## config.mk

```make
export PLATFORM = asap7
export DESIGN_NAME = risc5_irq_ctrl
export DESIGN_NICKNAME = d
export VERILOG_FILES = /design/src/rtl/risc5_irq_ctrl.sv
export SDC_FILE = /design/constraint.sdc
export NUM_CORES = 1
export LEC_CHECK = 0
export ABC_AREA = 1
export BUFFER_PORTS_ARGS = -buffer_cell BUFx4_ASAP7_75t_R
export CAP_MARGIN = 20
export CORE_UTILIZATION = 52
export CORNER = BC
export CTS_CLUSTER_DIAMETER = 10
export DETAILED_ROUTE_END_ITERATION = 10
export PLACE_DENSITY = 0.85
export RECOVER_POWER = 25
export SLEW_MARGIN = 20
export SYNTH_ARGS = -nofsm -noshare
export SYNTH_HDL_FRONTEND = slang
export SYNTH_SLANG_ARGS = --single-unit
```

## constraint.sdc

```tcl
# times in ps, capacitances in fF
create_clock -name clk -period 270 [get_ports clk]
set_clock_uncertainty 20 [all_clocks]
set_input_delay 27 -clock clk [delete_from_list [all_inputs] [get_ports clk]]
set_output_delay 27 -clock clk [all_outputs]
set_load 10 [all_outputs]
```

## src/rtl/risc5_irq_ctrl.sv

```systemverilog
// Vectored, priority-nesting interrupt controller for the risc5 core.
// Nesting/preemption is enabled by defining RISC5_IRQ_NEST_EN.
module risc5_irq_ctrl #(
  parameter int             NCH   = 8,
  parameter int             PCW   = 22,
  parameter int             DEPTH = 4,
  parameter logic [PCW-1:0] VBASE = 1
) (
  input  logic           clk,
  input  logic           rst,
  input  logic [NCH-1:0] irq,
  input  logic           stall,
  input  logic           en_wr,
  input  logic           en_val,
  input  logic           mask_wr,
  input  logic [NCH-1:0] mask_din,
  input  logic [PCW-1:0] pc_in,
  input  logic [3:0]     flags_in,
  input  logic           rti,
  output logic           ack,
  output logic [PCW-1:0] vec,
  output logic [PCW-1:0] rpc,
  output logic [3:0]     rflags,
  output logic [4:0]     level,
  output logic [NCH-1:0] pend,
  output logic           full,
  output logic           rti_err
);

`ifdef RISC5_IRQ_NEST_EN
  localparam int DEP = DEPTH;
`else
  localparam int DEP = 1;
`endif

  if (NCH < 1 || NCH > 32 ||
      DEPTH < 1 || DEPTH > 16) begin : g_bad_param
    $error("risc5_irq_ctrl: bad NCH/DEPTH");
  end

  logic [NCH-1:0] irq_q;
  logic [NCH-1:0] pend_q;
  logic [NCH-1:0] pend_d;
  logic [NCH-1:0] mask_q;
  logic           enb_q;
  logic [4:0]     level_q;
  logic [4:0]     cur_q;
  logic           rti_err_q;

  logic [PCW-1:0] stk_pc_q  [DEP];
  logic [3:0]     stk_fl_q  [DEP];
  logic [4:0]     stk_cur_q [DEP];

  logic [NCH-1:0] elig;
  logic [NCH-1:0] win_oh;
  logic [4:0]     win;
  logic           lvl_ok;
  logic           full_w;
  logic           ack_w;
  logic           pop;
  logic [PCW-1:0] top_pc;
  logic [3:0]     top_fl;
  logic [4:0]     top_cur;

  assign elig = pend_q & mask_q;

  // Scan downwards so the lowest eligible index wins.
  always_comb begin
    win    = '0;
    win_oh = '0;
    for (int i = NCH - 1; i >= 0; i--) begin
      if (elig[i]) begin
        win       = 5'(i);
        win_oh    = '0;
        win_oh[i] = 1'b1;
      end
    end
  end

  assign full_w = (level_q == 5'(DEP));

`ifdef RISC5_IRQ_NEST_EN
  assign lvl_ok = (level_q == 5'd0) ||
                  (win < cur_q);
`else
  assign lvl_ok = (level_q == 5'd0);
`endif

  assign ack_w = enb_q & (|elig) & ~stall &
                 ~rti & ~full_w & lvl_ok;

  assign pop = rti & (level_q != 5'd0);

  always_comb begin
    top_pc  = '0;
    top_fl  = '0;
    top_cur = '0;
    for (int i = 0; i < DEP; i++) begin
      if (level_q == 5'(i + 1)) begin
        top_pc  = stk_pc_q[i];
        top_fl  = stk_fl_q[i];
        top_cur = stk_cur_q[i];
      end
    end
  end

  // A fresh edge on the winning channel re-arms it.
  always_comb begin
    pend_d = pend_q;
    if (ack_w) pend_d = pend_d & ~win_oh;
    pend_d = pend_d | (irq & ~irq_q);
  end

  always_ff @(posedge clk or posedge rst) begin
    if (rst) begin
      irq_q     <= '0;
      pend_q    <= '0;
      mask_q    <= '0;
      enb_q     <= 1'b0;
      level_q   <= '0;
      cur_q     <= '0;
      rti_err_q <= 1'b0;
      for (int i = 0; i < DEP; i++) begin
        stk_pc_q[i]  <= '0;
        stk_fl_q[i]  <= '0;
        stk_cur_q[i] <= '0;
      end
    end else begin
      irq_q     <= irq;
      pend_q    <= pend_d;
      rti_err_q <= rti & (level_q == 5'd0);
      if (en_wr)   enb_q  <= en_val;
      if (mask_wr) mask_q <= mask_din;
      if (ack_w) begin
        for (int i = 0; i < DEP; i++) begin
          if (level_q == 5'(i)) begin
            stk_pc_q[i]  <= pc_in;
            stk_fl_q[i]  <= flags_in;
            stk_cur_q[i] <= cur_q;
          end
        end
        cur_q   <= win;
        level_q <= level_q + 5'd1;
      end else if (pop) begin
        cur_q   <= top_cur;
        level_q <= level_q - 5'd1;
      end
    end
  end

  assign ack     = ack_w;
  assign vec     = ack_w ? (VBASE + PCW'(win)) : '0;
  assign rpc     = top_pc;
  assign rflags  = top_fl;
  assign level   = level_q;
  assign pend    = pend_q;
  assign full    = full_w;
  assign rti_err = rti_err_q;

endmodule
```

# Word-level counts from Yosys, hierarchy flattened
# Cells that the tools add are included.
[totals] wordCells=55 regBits=57 input_bits=49 output_inout_bits=64
[classes] bitwise_logic=16 n_eq_ne=1 add_sub_neg=3 reduce_logical=5 muxes=22
[ops] cell="$mux 8" n=9
[ops] cell="$mux 5" n=9
[ops] cell="$and 8x8->8" n=3
[ops] cell="$mux 22" n=1
[ops] cell="$not 8->8" n=2
[ops] cell="$or 8x8->8" n=1
[ops] cell="$reduce_or 8->1" n=1
[ops] cell="$and 1x1->1" n=7
[ops] cell="$add 1x5->6 const A" n=1
[ops] cell="$mux 6" n=1
[ops] cell="$add 5x1->5 const B" n=1
[ops] cell="$eq 5x1->1 const B" n=1
[ops] cell="$logic_not 5->1" n=1
[ops] cell="$reduce_bool 5->1" n=1
[ops] cell="$sub 5x1->5 const B" n=1
[ops] cell="$mux 4" n=1
[ops] cell="$mux 3" n=1
[ops] cell="$not 1->1" n=3
[ops] cell="$reduce_and 2->1" n=1
[ops] cell="$reduce_bool 2->1" n=1

# Longest topological paths before layout
# Gate-level depths: netlist (run 1).
[logic_depth] depth_word=13 mapped_depth=8 depth_no_buf=8

# Least setup slack after synthesis (run 1)
# OpenSTA, ideal clock, no wires.
[synth_timing] path_type="register to output" from="register level_q[0], in the netlist level[0]" to="output port vec[1]" arrival_ps=205.9 path_buffers=0 required_ps=223.0 path_stages_with_launch=9 setup_slack_ps=17.1 path_cell_list="DFFASRHQNx1 -> INVx2 -> NAND2x1 -> OAI21x1 -> NOR2x2 -> NAND2x2 -> INVx2 -> OAI21x1 -> NOR2x1"
[synth_via] elab_chain_cells=5 elab_cells_between_ends=6 cone_classes="eq/ne (1); mux (1); bitwise (3); reduce/logical (1)"
[synth_rtl] item="start: declaration" line="46" text="logic [4:0] level_q;"
[synth_rtl] item="start signal: assignment" line="143" text="level_q <= level_q + 5'd1;"
[synth_rtl] item="start signal: assignment" line="146" text="level_q <= level_q - 5'd1;"
[synth_rtl] item="$eq 5x1->1" line="80" text="assign full_w = (level_q == 5'(DEP));"
[synth_rtl] item="$not 1->1" line="90" text="~rti & ~full_w & lvl_ok;"
[synth_rtl] item="$and 1x1->1" line="90"
[synth_rtl] item="$and 1x1->1 (*)" line="90"
[synth_rtl] item="via ack" line="20" text="output logic ack,"
[synth_rtl] item="$mux 6 (*)" line="152" text="assign vec = ack_w ? (VBASE + PCW'(win)) : '0;"
[synth_rtl] item="end: declaration" line="21" text="output logic [PCW-1:0] vec,"
# The timed path passes the listed nets; every way through them passes the cells marked *.

# Worst setup path after layout (run 1)
[layout_timing] from="register level_q[2], in the netlist level[2]" to="output port full"
[layout_via] elab_chain_cells=1
[layout_rtl] item="$eq 5x1->1" line="80"
[layout_rtl] item="end: declaration" line="26" text="output logic full,"
# No other way between the ends.

==> flow_summary.yaml, run 1 <==
outcome:
  outcome: "finished clean"
clock_tree:
  clk_path_buf_depth: 2
  cts_max_level: 3
  clkTransAtPathRegs_ps: 23
  numCtsBuffers: 9
  cts.sinks: 57
  cts_root_buf: "BUFx2"
  cts_tree: "built"
  clkLatencyLatePin_ps: 45
drt:
  postRouteAntennaNets: 0
  drt-initial-drc-count: 87
  routed_wl_mm: 1.140
  drc_errors: 0
  via_per_inst: 5.847
  first_pass_iters: 4
  avgRoutedWirePerCell_um: 1.619
  routed-via-count: 4116
grt:
  grt_pass1_vias: 3801
  grt_max_degree: 58
  overflow: 0
  groute.usage.overall_pct: 10.67
  grt_pass1_wl_mm: 1.731
timing:
  finalHoldViolCount: 0
  holdWs_ps: 1.795
  finalSetupViolCount: 0
  relSlewSlack_pct: 39.44
  fin_crit_sh_pct: 99.71
  fin_ws_ps: 0.7742
  tightest_slew_ps: 193.8
  fin_crit_ps: 269.2
  slew_viol_final: 0
  rsz0062_at_grt: "yes"
  max_freq_ghz: 3.714
synth:
  ys_warn_count: 1
  avgSynthCellArea_sq_um: 0.1360
  netlist_area_sq_um: 45.29
  ys_types: 25
  seq_area_frac_synth_pct: 47.71
  ys_seq_elements: 57
  synthCells: 333
worst_setup_path:
  crit_arrival_ps: 222
  cp.required_ps: 223
  reg2reg_slack_ps: 41
  worstPathMaxFanout: 28
  startpoint_type: "register"
  worstSetupEndpointType: "primary output"
  critPathKind: "reg2out"
final_layout:
  stdcell_area_sq_um: 71.56
  final_core_util_pct: 83.93
  antennaDiodeCount: 0
  nFillCells: 340
  multi_input_area_sq_um: 18.21
  layout.nets: 680
  drive_above_1_share_pct: 47.80
  area_growth_pct: 58.02
  seq_area_sq_um: 21.61
pwr:
  powerDensity_nw_per_um2: 19600
  power_frac_seq_pct: 31.8
  p_switching_mw: 0.5704
  intPower_mw: 0.8320
  pwr-share-comb_pct: 50.0
  p_clk_share_pct: 18.2
  leakage_nw: 41.92
  finalPower_mw: 1.402
  vdd_drop_max_mv: 6.939
  p_sw_share_pct: 40.67
worst_hold_path:
  worstHoldPathType: "in2reg"
floorplan:
  initial_utilization_pct: 53.11
  ios: 113
  rows: 34
  die_x_um: 11.33
  core_area_sq_um: 85.26
  die_area_sq_um: 128.4
  fp.dieH_um: 11.33
run:
  drv_cap: 0
placed_design:
  hpwl_um: 687
  gp_congestion: 0.5321
  post-place-ws_ps: 13.29
  placed_area_sq_um: 57.58
  port_buffers: 94
[power groups by stage]
stage | clock network, mW | registers [mW] | logic (mW)
2_1_floorplan | 0 | 0.457 | 0.483
3_3_place_gp | 0 | 0.457 | 0.583
3_5_place_dp | 0 | 0.458 | 0.589
4_1_cts | 0.255 | 0.445 | 0.671
5_1_grt | 0.265 | 0.450 | 0.724
6_report | 0.256 | 0.446 | 0.701
[cell families (layout without fill, tap and decap cells)]
group,Yosys count,after routing,synth area share [%]
and+or+nand+nor,124,124,25.92
buffers and inverters,90,320,12.14
AOI/OAI and AO/OA,58,58,13.33
DFF,57,57,47.71
other,2,75,0.1932
xor gates and xnor gates,2,2,0.7083
[registers in the layout, summed over array words and instances (netlist names)]
signal and cells:
enb_q 1, irq_q 8, level 5, mask_q 8, pend 8, rti_err 1, stk_fl_q 4, stk_pc_q 22
[final timing paths]
check                      depth (start not counted)      endpoint     start
min                                                3     mask_q[5]   mask_wr
max reg2reg                                        8  stk_pc_q[11]  level[2]
max in group asynchronous                          3      level[1]       rst
min in group asynchronous                          3   stk_pc_q[3]       rst
min reg2reg                                        2       pend[6]  irq_q[6]
max                                                5          full  level[2]
[cells in the final DEF (no fill, tap or decap), drive strengths merged, types with 3 or more instances in the layout]
| master | n |
|---|---|
| BUF | 260 |
| NOR2 | 28 |
| NOR3 | 3 |
| DFFASRHQN | 57 |
| INV | 60 |
| NAND2 | 29 |
| AND2 | 4 |
| AOI21 | 3 |
| OAI22 | 4 |
| TIEHI | 57 |
| AO21 | 37 |
| TIELO | 18 |
| OAI21 | 12 |
| AND3 | 56 |
[what timing repair did]
action	in CTS	in global routing
gates cloned	1	0
endpoints found under the hold margin	54	24
pin swaps	11	41
hold buffers	87	24
gates resized for setup	6	35
endpoints found under the setup margin	24	31
setup buffers	26	10
[layout make-up]
class                           count  area share, %
Sequential cell                    57          30.20
Tie cell                           75          4.584
Multi-Input combinational cell    184          25.45
Tap cell                           68          2.771
Timing Repair Buffer              247          31.09
Clock inverter                      3         0.3260
Clock buffer                       13          2.058
Inverter                           57          3.525
[critical path, stage by stage (launching register included)]
cell	delay [ps]
DFFASRHQNx1	52
NAND2x2	17
BUFx3	18
NOR2x2	27
AND2x2	28
BUFx4	25
[stage by stage]
stage	setup TNS [ps]	std cells
2_1_floorplan	0	406
3_3_place_gp	0	540
3_5_place_dp	0	540
4_1_cts	0	670
5_1_grt	-22.97	704
6_report	0	704
[Yosys cell counts]
master        n  share of area [%]
DFFASRHQNx1  57                 48
AND3x1       56                 11
INVx1        55                5.3
BUFx2        26                4.2
NAND2x1      24                4.6
NOR2x1       24                4.6
AO21x1       19                3.7
AO21x2       18                4.1
OAI21x1      12                3.1
NAND2x2       5                1.6
AND2x2        4               0.77
NOR2x2        4                1.3
OAI22x1       4                1.3
AOI21x1       3               0.77
BUFx3         3               0.58
NOR3x1        3                1.1
BUFx12f       2                1.2
BUFx6f        2               0.64
INVx2         2               0.26
NAND3x1       2               0.71
OA21x2        2               0.45
OR2x2         2               0.39
XOR2x2        2               0.71
TIEHIx1       1              0.097
TIELOx1       1              0.097
[metal layers]
metal / vias to the layer above / global-route usage [%] / wire [um]
M7: - / 0 / 0
M6: 0 / 0 / 0
M4: 62 / 4.465 / 155
M2: 2159 / 22.24 / 356
M3: 341 / 21.78 / 573
M5: 0 / 3.931 / 55
M1: 1554 / - / -
(Power assumes the default switching activity.)
==> run 2: changes to the inputs <==
--- a/config.mk
+++ b/config.mk
@@ -8,7 +8,9 @@
 export ABC_AREA = 1
 export BUFFER_PORTS_ARGS = -buffer_cell BUFx4_ASAP7_75t_R
 export CAP_MARGIN = 20
-export CORE_UTILIZATION = 52
+export CELL_PAD_IN_SITES_DETAIL_PLACEMENT = 1
+export CELL_PAD_IN_SITES_GLOBAL_PLACEMENT = 1
+export CORE_UTILIZATION = 40
 export CORNER = BC
 export CTS_CLUSTER_DIAMETER = 10
 export DETAILED_ROUTE_END_ITERATION = 10
==> run 2 against run 1 <==
  * Worst hold slack improved by 1.8 ps
  * Clock power fell by 2%
  * Register-to-register slack got worse by 2 ps
  * First-iteration DRC count fell by 38%
  * Maximum frequency rose by 0.22%
  * Die area rose by 24%
  * Critical endpoint is now vec[0]
  * Total power rose by 0.96%
  * Sequential power barely moved
  * Critical path depth rose by 3
  * Largest cell class unchanged
  * Non-clock buffer count rose by 2
  * Final cell count rose by 1.6%
==> flow_summary.yaml, run 2 (synthesized netlist as in run 1, its figures left out) <==
outcome:
  outcome: "finished clean"
final_layout:
  layout.nets: 682
  stdcell_area_sq_um: 71.50
  final_cell_mix: "BUFx2, BUFx4, DFFASRHQNx1, TIEHIx1, AND3x1"
  nFillCells: 910
  largest_reg_flops: 22
  final_common_cell: "BUFx2"
  drive_above_1_share_pct: 47.88
  area_growth_pct: 57.89
  antennaDiodeCount: 0
  top_register: "stk_pc_q"
clock_tree:
  cts.sinks: 57
  numCtsBuffers: 9
  cts_root_buf: "BUFx2"
  clkLatencyLatePin_ps: 45
  cts_max_level: 3
  cts_tree: "built"
  clk_path_buf_depth: 2
  clkTransAtPathRegs_ps: 22
worst_setup_path:
  cp_top_family: "simple AND/OR/NAND/NOR gates"
  reg2reg_slack_ps: 39
  startpoint_type: "register"
  cp.required_ps: 223
  critPathBufInv: 3
  cpMaxStageDelayCell: "DFFASRHQNx1"
  r2r_cells: 8
  cp_slowest_stage_delay_ps: 52
  worstSetupEndpointType: "primary output"
  critPathKind: "reg2out"
  crit_arrival_ps: 222
  path_depth: 8
  crit_chain: "OR2x2 > NAND2x1 > AND2x2 > INVx1 > AOI21x1 > BUFx3 > NOR2x2 > BUFx6f"
  worstPathMaxFanout: 3
pwr:
  p_switching_mw: 0.5709
  intPower_mw: 0.8450
  vdd_drop_max_mv: 9.701
  finalPower_mw: 1.416
  p_clk_share_pct: 17.8
  p_sw_share_pct: 40.32
  leakage_nw: 40.82
  power_frac_seq_pct: 31.6
  powerDensity_nw_per_um2: 19800
  pwr-share-comb_pct: 50.6
drt:
  via_per_inst: 5.731
  routed_wl_mm: 1.398
  postRouteAntennaNets: 0
  avgRoutedWirePerCell_um: 1.955
  first_pass_iters: 4
  routed-via-count: 4098
  drc_errors: 0
  drt-initial-drc-count: 54
grt:
  groute.usage.overall_pct: 10.39
  overflow: 0
  grt_max_degree: 58
  grt_pass1_vias: 4059
  grt_pass1_wl_mm: 2.117
placed_design:
  gp_congestion: 0.5215
  hpwl_um: 774.3
  placed_area_sq_um: 57.96
  post-place-ws_ps: 8.341
  port_buffers: 94
worst_hold_path:
  worstHoldPathType: "in2reg"
  hold_depth: 4
floorplan:
  initial_utilization_pct: 40.63
  die_x_um: 12.64
  die_area_sq_um: 159.8
  rows: 39
  fp.dieH_um: 12.64
  core_area_sq_um: 111.5
  ios: 113
timing:
  finalHoldViolCount: 0
  max_freq_ghz: 3.723
  fin_setup_tns_ps: 0
  fin_crit_sh_pct: 99.50
  fin_crit_ps: 268.6
  fin_ws_ps: 1.363
  slew_viol_final: 0
  relSlewSlack_pct: 32.82
  finalSetupViolCount: 0
  rsz0062_at_grt: "yes"
  tightest_slew_ps: 215.0
run:
  drv_cap: 0
## run 2: cell type report
type,instances,area [sq um],area share [%]
tap,78,2.274,3.181
clock inverter,1,0.07290,0.1020
sequential,57,21.61,30.22
clock buffer,14,1.589,2.223
inverter,57,2.522,3.528
tie,75,3.281,4.588
timing repair buffer,249,21.94,30.69
multi-input combinational,184,18.21,25.47
## run 2: power by group through the flow
stage	Sequential (mW)	Combinational (mW)	Clock (mW)
2_1_floorplan	0.457	0.483	0
3_3_place_gp	0.457	0.588	0
3_5_place_dp	0.460	0.595	0
4_1_cts	0.446	0.684	0.254
5_1_grt	0.452	0.741	0.263
6_report	0.448	0.716	0.252
## run 2: metal layers
layer  track usage, %  up-vias  wire length [um]
M7                  0        -                 0
M6                  0        0                 0
M5              3.135        0                47
M4              3.651       60               123
M3              22.99      268               752
M2              20.76     2213               474
M1                  -     1557                 -
## run 2: per-stage QoR
| step | hold WS [ps] | util, % | cells |
|---|---|---|---|
| floorplan | -2.972 | - | 406 |
| global placement | 13.90 | 52.00 | 551 |
| detailed placement | 14.03 | 52.00 | 551 |
| CTS | 0.1472 | 62.61 | 695 |
| global route | 0.5893 | 64.15 | 715 |
| finish | 3.627 | 64.15 | 715 |
## run 2: worst paths after layout
check	startpoint	endpoint
worst max-delay path	mask_q[1]	vec[0]
worst min-delay path	irq[4]	irq_q[4]
worst max register to register	level[1]	stk_pc_q[15]
worst min register to register	irq_q[6]	pend[6]
max in group asynchronous	rst	level[3]
min in group asynchronous	rst	stk_fl_q[2]
## run 2: worst min-delay path: cells and delay by family
family,cells,cell delay [ps]
buffers and inverters,4,54
## run 2: repair_timing
item | in CTS | in global routing
resized for setup | 10 | 4
hold endpoints to repair | 54 | 13
setup buffers | 26 | 7
pin swaps | 8 | 12
endpoints found under the setup margin | 26 | 25
cloned | 1 | 0
hold buffers | 102 | 13
==> run 3: changes to the inputs <==
--- a/config.mk
+++ b/config.mk
@@ -14,8 +14,9 @@
 export CORNER = BC
 export CTS_CLUSTER_DIAMETER = 10
 export DETAILED_ROUTE_END_ITERATION = 10
-export PLACE_DENSITY = 0.85
+export PLACE_DENSITY = 0.82
 export RECOVER_POWER = 25
+export SETUP_SLACK_MARGIN = 2.0
 export SLEW_MARGIN = 20
 export SYNTH_ARGS = -nofsm -noshare
 export SYNTH_HDL_FRONTEND = slang
==> run 3 against run 2 <==
  * The flow now finishes with violations (setup timing)
  * Via count rose by 2.4%
  * Sequential power barely moved
  * Maximum frequency fell by 0.86%
  * Core utilization rose by 0.41 points
  * Highest routed layer unchanged
  * Critical path depth did not move
  * Global-route usage fell by 0.11 points
  * Worst setup slack got worse by 2.3 ps
  * Total power rose by 0.21%
  * Critical endpoint is now vec[2]
  * Critical path type unchanged
  * Design area rose by 0.63%
==> flow_summary.yaml, run 3 (synthesized netlist as in run 1, its figures left out) <==
pwr:
  p_switching_mw: 0.5845
  leakage_nw: 41.23
  finalPower_mw: 1.419
  p_clk_share_pct: 17.5
  intPower_mw: 0.8344
  powerDensity_nw_per_um2: 19720
  p_sw_share_pct: 41.19
  power_frac_seq_pct: 31.5
  vdd_drop_max_mv: 10.30
  pwr-share-comb_pct: 51.0
clock_tree:
  clkTransAtPathRegs_ps: 24
  clk_path_buf_depth: 2
  cts_root_buf: "BUFx2"
  cts_tree: "built"
  numCtsBuffers: 9
  clkLatencyLatePin_ps: 46
  cts_max_level: 3
  cts.sinks: 57
final_layout:
  top_register: "stk_pc_q"
  seq_area_sq_um: 21.61
  drive_above_1_share_pct: 48.52
  area_growth_pct: 58.89
  final_common_cell: "BUFx2"
  largest_reg_flops: 22
  multi_input_area_sq_um: 18.47
  layout.nets: 685
  nFillCells: 910
  final_cell_mix: "BUFx2, BUFx4, DFFASRHQNx1, TIEHIx1, AND3x1"
  antennaDiodeCount: 0
placed_design:
  port_buffers: 94
  hpwl_um: 761.3
  gp_congestion: 0.5003
worst_hold_path:
  worstHoldPathType: "in2reg"
grt:
  overflow: 0
  grt_max_degree: 58
  grt_pass1_wl_mm: 2.097
  groute.usage.overall_pct: 10.28
  grt_pass1_vias: 4124
timing:
  holdWs_ps: 3.794
  fin_crit_sh_pct: 100.4
  relSlewSlack_pct: 40.13
  finalSetupViolCount: 1
  fin_ws_ps: -0.9687
  finalHoldViolCount: 0
  tightest_slew_ps: 191.6
  rsz0062_at_grt: "yes"
  max_freq_ghz: 3.690
  slew_viol_final: 0
  fin_crit_ps: 271.0
floorplan:
  die_area_sq_um: 159.8
  initial_utilization_pct: 40.63
  rows: 39
  core_area_sq_um: 111.5
  ios: 113
  die_x_um: 12.64
  fp.dieH_um: 12.64
worst_setup_path:
  worstSetupEndpointType: "primary output"
  critPathKind: "reg2out"
  cp_common_cell: "NOR2x1"
  startpoint_type: "register"
  cp.required_ps: 223
  cpMaxStageDelayCell: "DFFASRHQNx1"
  crit_arrival_ps: 224
  cp_slowest_stage_delay_ps: 57
  worstPathMaxFanout: 4
  crit_chain: "NOR2x1 > NOR2x1 > INVx1 > NOR2x1 > NAND2x1 > NAND2x1 > AOI21x1 > BUFx6f"
drt:
  postRouteAntennaNets: 0
  via_per_inst: 5.837
  drc_errors: 0
  avgRoutedWirePerCell_um: 1.957
  routed_wl_mm: 1.407
  drt-initial-drc-count: 60
  first_pass_iters: 3
  routed-via-count: 4197
outcome:
  outcome: "complete, but fails checks"
  failed_checks: "setup timing"
run:
  drv_cap: 0
==> run 3: cell count changes in the layout (fill, tap and decap cells not counted), moves of 2 or more <==
cell	before	now
NAND2x1	23	21
BUFx2	125	128
NAND2x2	6	8
BUFx4f	0	2
==> run 3: stage by stage <==
| stage | TNS (ps) | utilization (%) | worst slack [ps] | cell area (sq um) | std cells |
|---|---|---|---|---|---|
| 6_report | -0.9687 | 64.56 | -0.9687 | 71.95 | 719 |
| 5_1_grt | -29.00 | 64.56 | -10.90 | 71.95 | 719 |
| 4_1_cts | 0 | 62.56 | 0.1466 | 69.72 | 696 |
| 3_5_place_dp | 0 | 51.92 | 10.63 | 57.87 | 550 |
| 3_3_place_gp | 0 | 51.92 | 14.42 | 57.87 | 550 |
| 2_1_floorplan | 0 | - | 17.07 | 48.48 | 406 |
==> run 3: timing repair <==
| item | 4_1_cts | 5_1_grt |
|---|---|---|
| pin swaps | 13 | 16 |
| resized for setup | 11 | 8 |
| setup buffers | 25 | 10 |
| cloned | 1 | 1 |
| endpoints found under the hold margin | 54 | 12 |
| hold buffers | 104 | 12 |
| setup endpoints to repair | 32 | 31 |
==> run 3: critical path: cells and delay by family, from the launching register on <==
| kind | cells | cell delay [ps] |
|---|---|---|
| AND/OR/NAND/NOR | 5 | 75 |
| flip-flops | 1 | 57 |
| buffers and inverters | 2 | 30 |
| AO/OA/AOI/OAI | 1 | 13 |
==> run 3: cell type report <==
type                    count  area share [%]
repair buffers            251           30.78
clock inverters             1          0.1013
clock buffers              15           2.168
flip-flops and latches     57           30.03
tie cells                  75           4.559
well taps                  78           3.161
multi-input cells         185           25.67
inverters                  57           3.526
==> run 3: final timing paths <==
check                           slack (ps)            to      start  cells after the start
worst min register to register          24       pend[4]   irq_q[4]                      2
min in group asynchronous               19   stk_fl_q[0]        rst                      3
worst max register to register          39  stk_pc_q[16]   level[3]                      8
max in group asynchronous              168      level[2]        rst                      3
worst max-delay path                    -1        vec[2]  mask_q[3]                      8
worst min-delay path                     4         enb_q     en_val                      4
==> run 3: power groups by stage <==
stage | combinational (mW) | clock (mW) | sequential [mW]
after global placement | 0.586 | 0 | 0.457
after global routing | 0.746 | 0.260 | 0.452
after floorplan | 0.483 | 0 | 0.457
final | 0.724 | 0.248 | 0.447
after CTS | 0.681 | 0.247 | 0.446
after detailed placement | 0.594 | 0 | 0.460
==> run 3: layer usage <==
| metal | global-route usage [%] | share of wire (%) | routed length, um | up-vias |
|---|---|---|---|---|
| M7 | 0 | 0 | 0 | - |
| M6 | 0 | 0 | 0 | 0 |
| M5 | 2.676 | 3.2 | 45 | 0 |
| M4 | 3.774 | 9.0 | 127 | 63 |
| M3 | 22.88 | 53 | 748 | 265 |
| M2 | 20.59 | 34 | 484 | 2304 |
| M1 | - | - | - | 1565 |
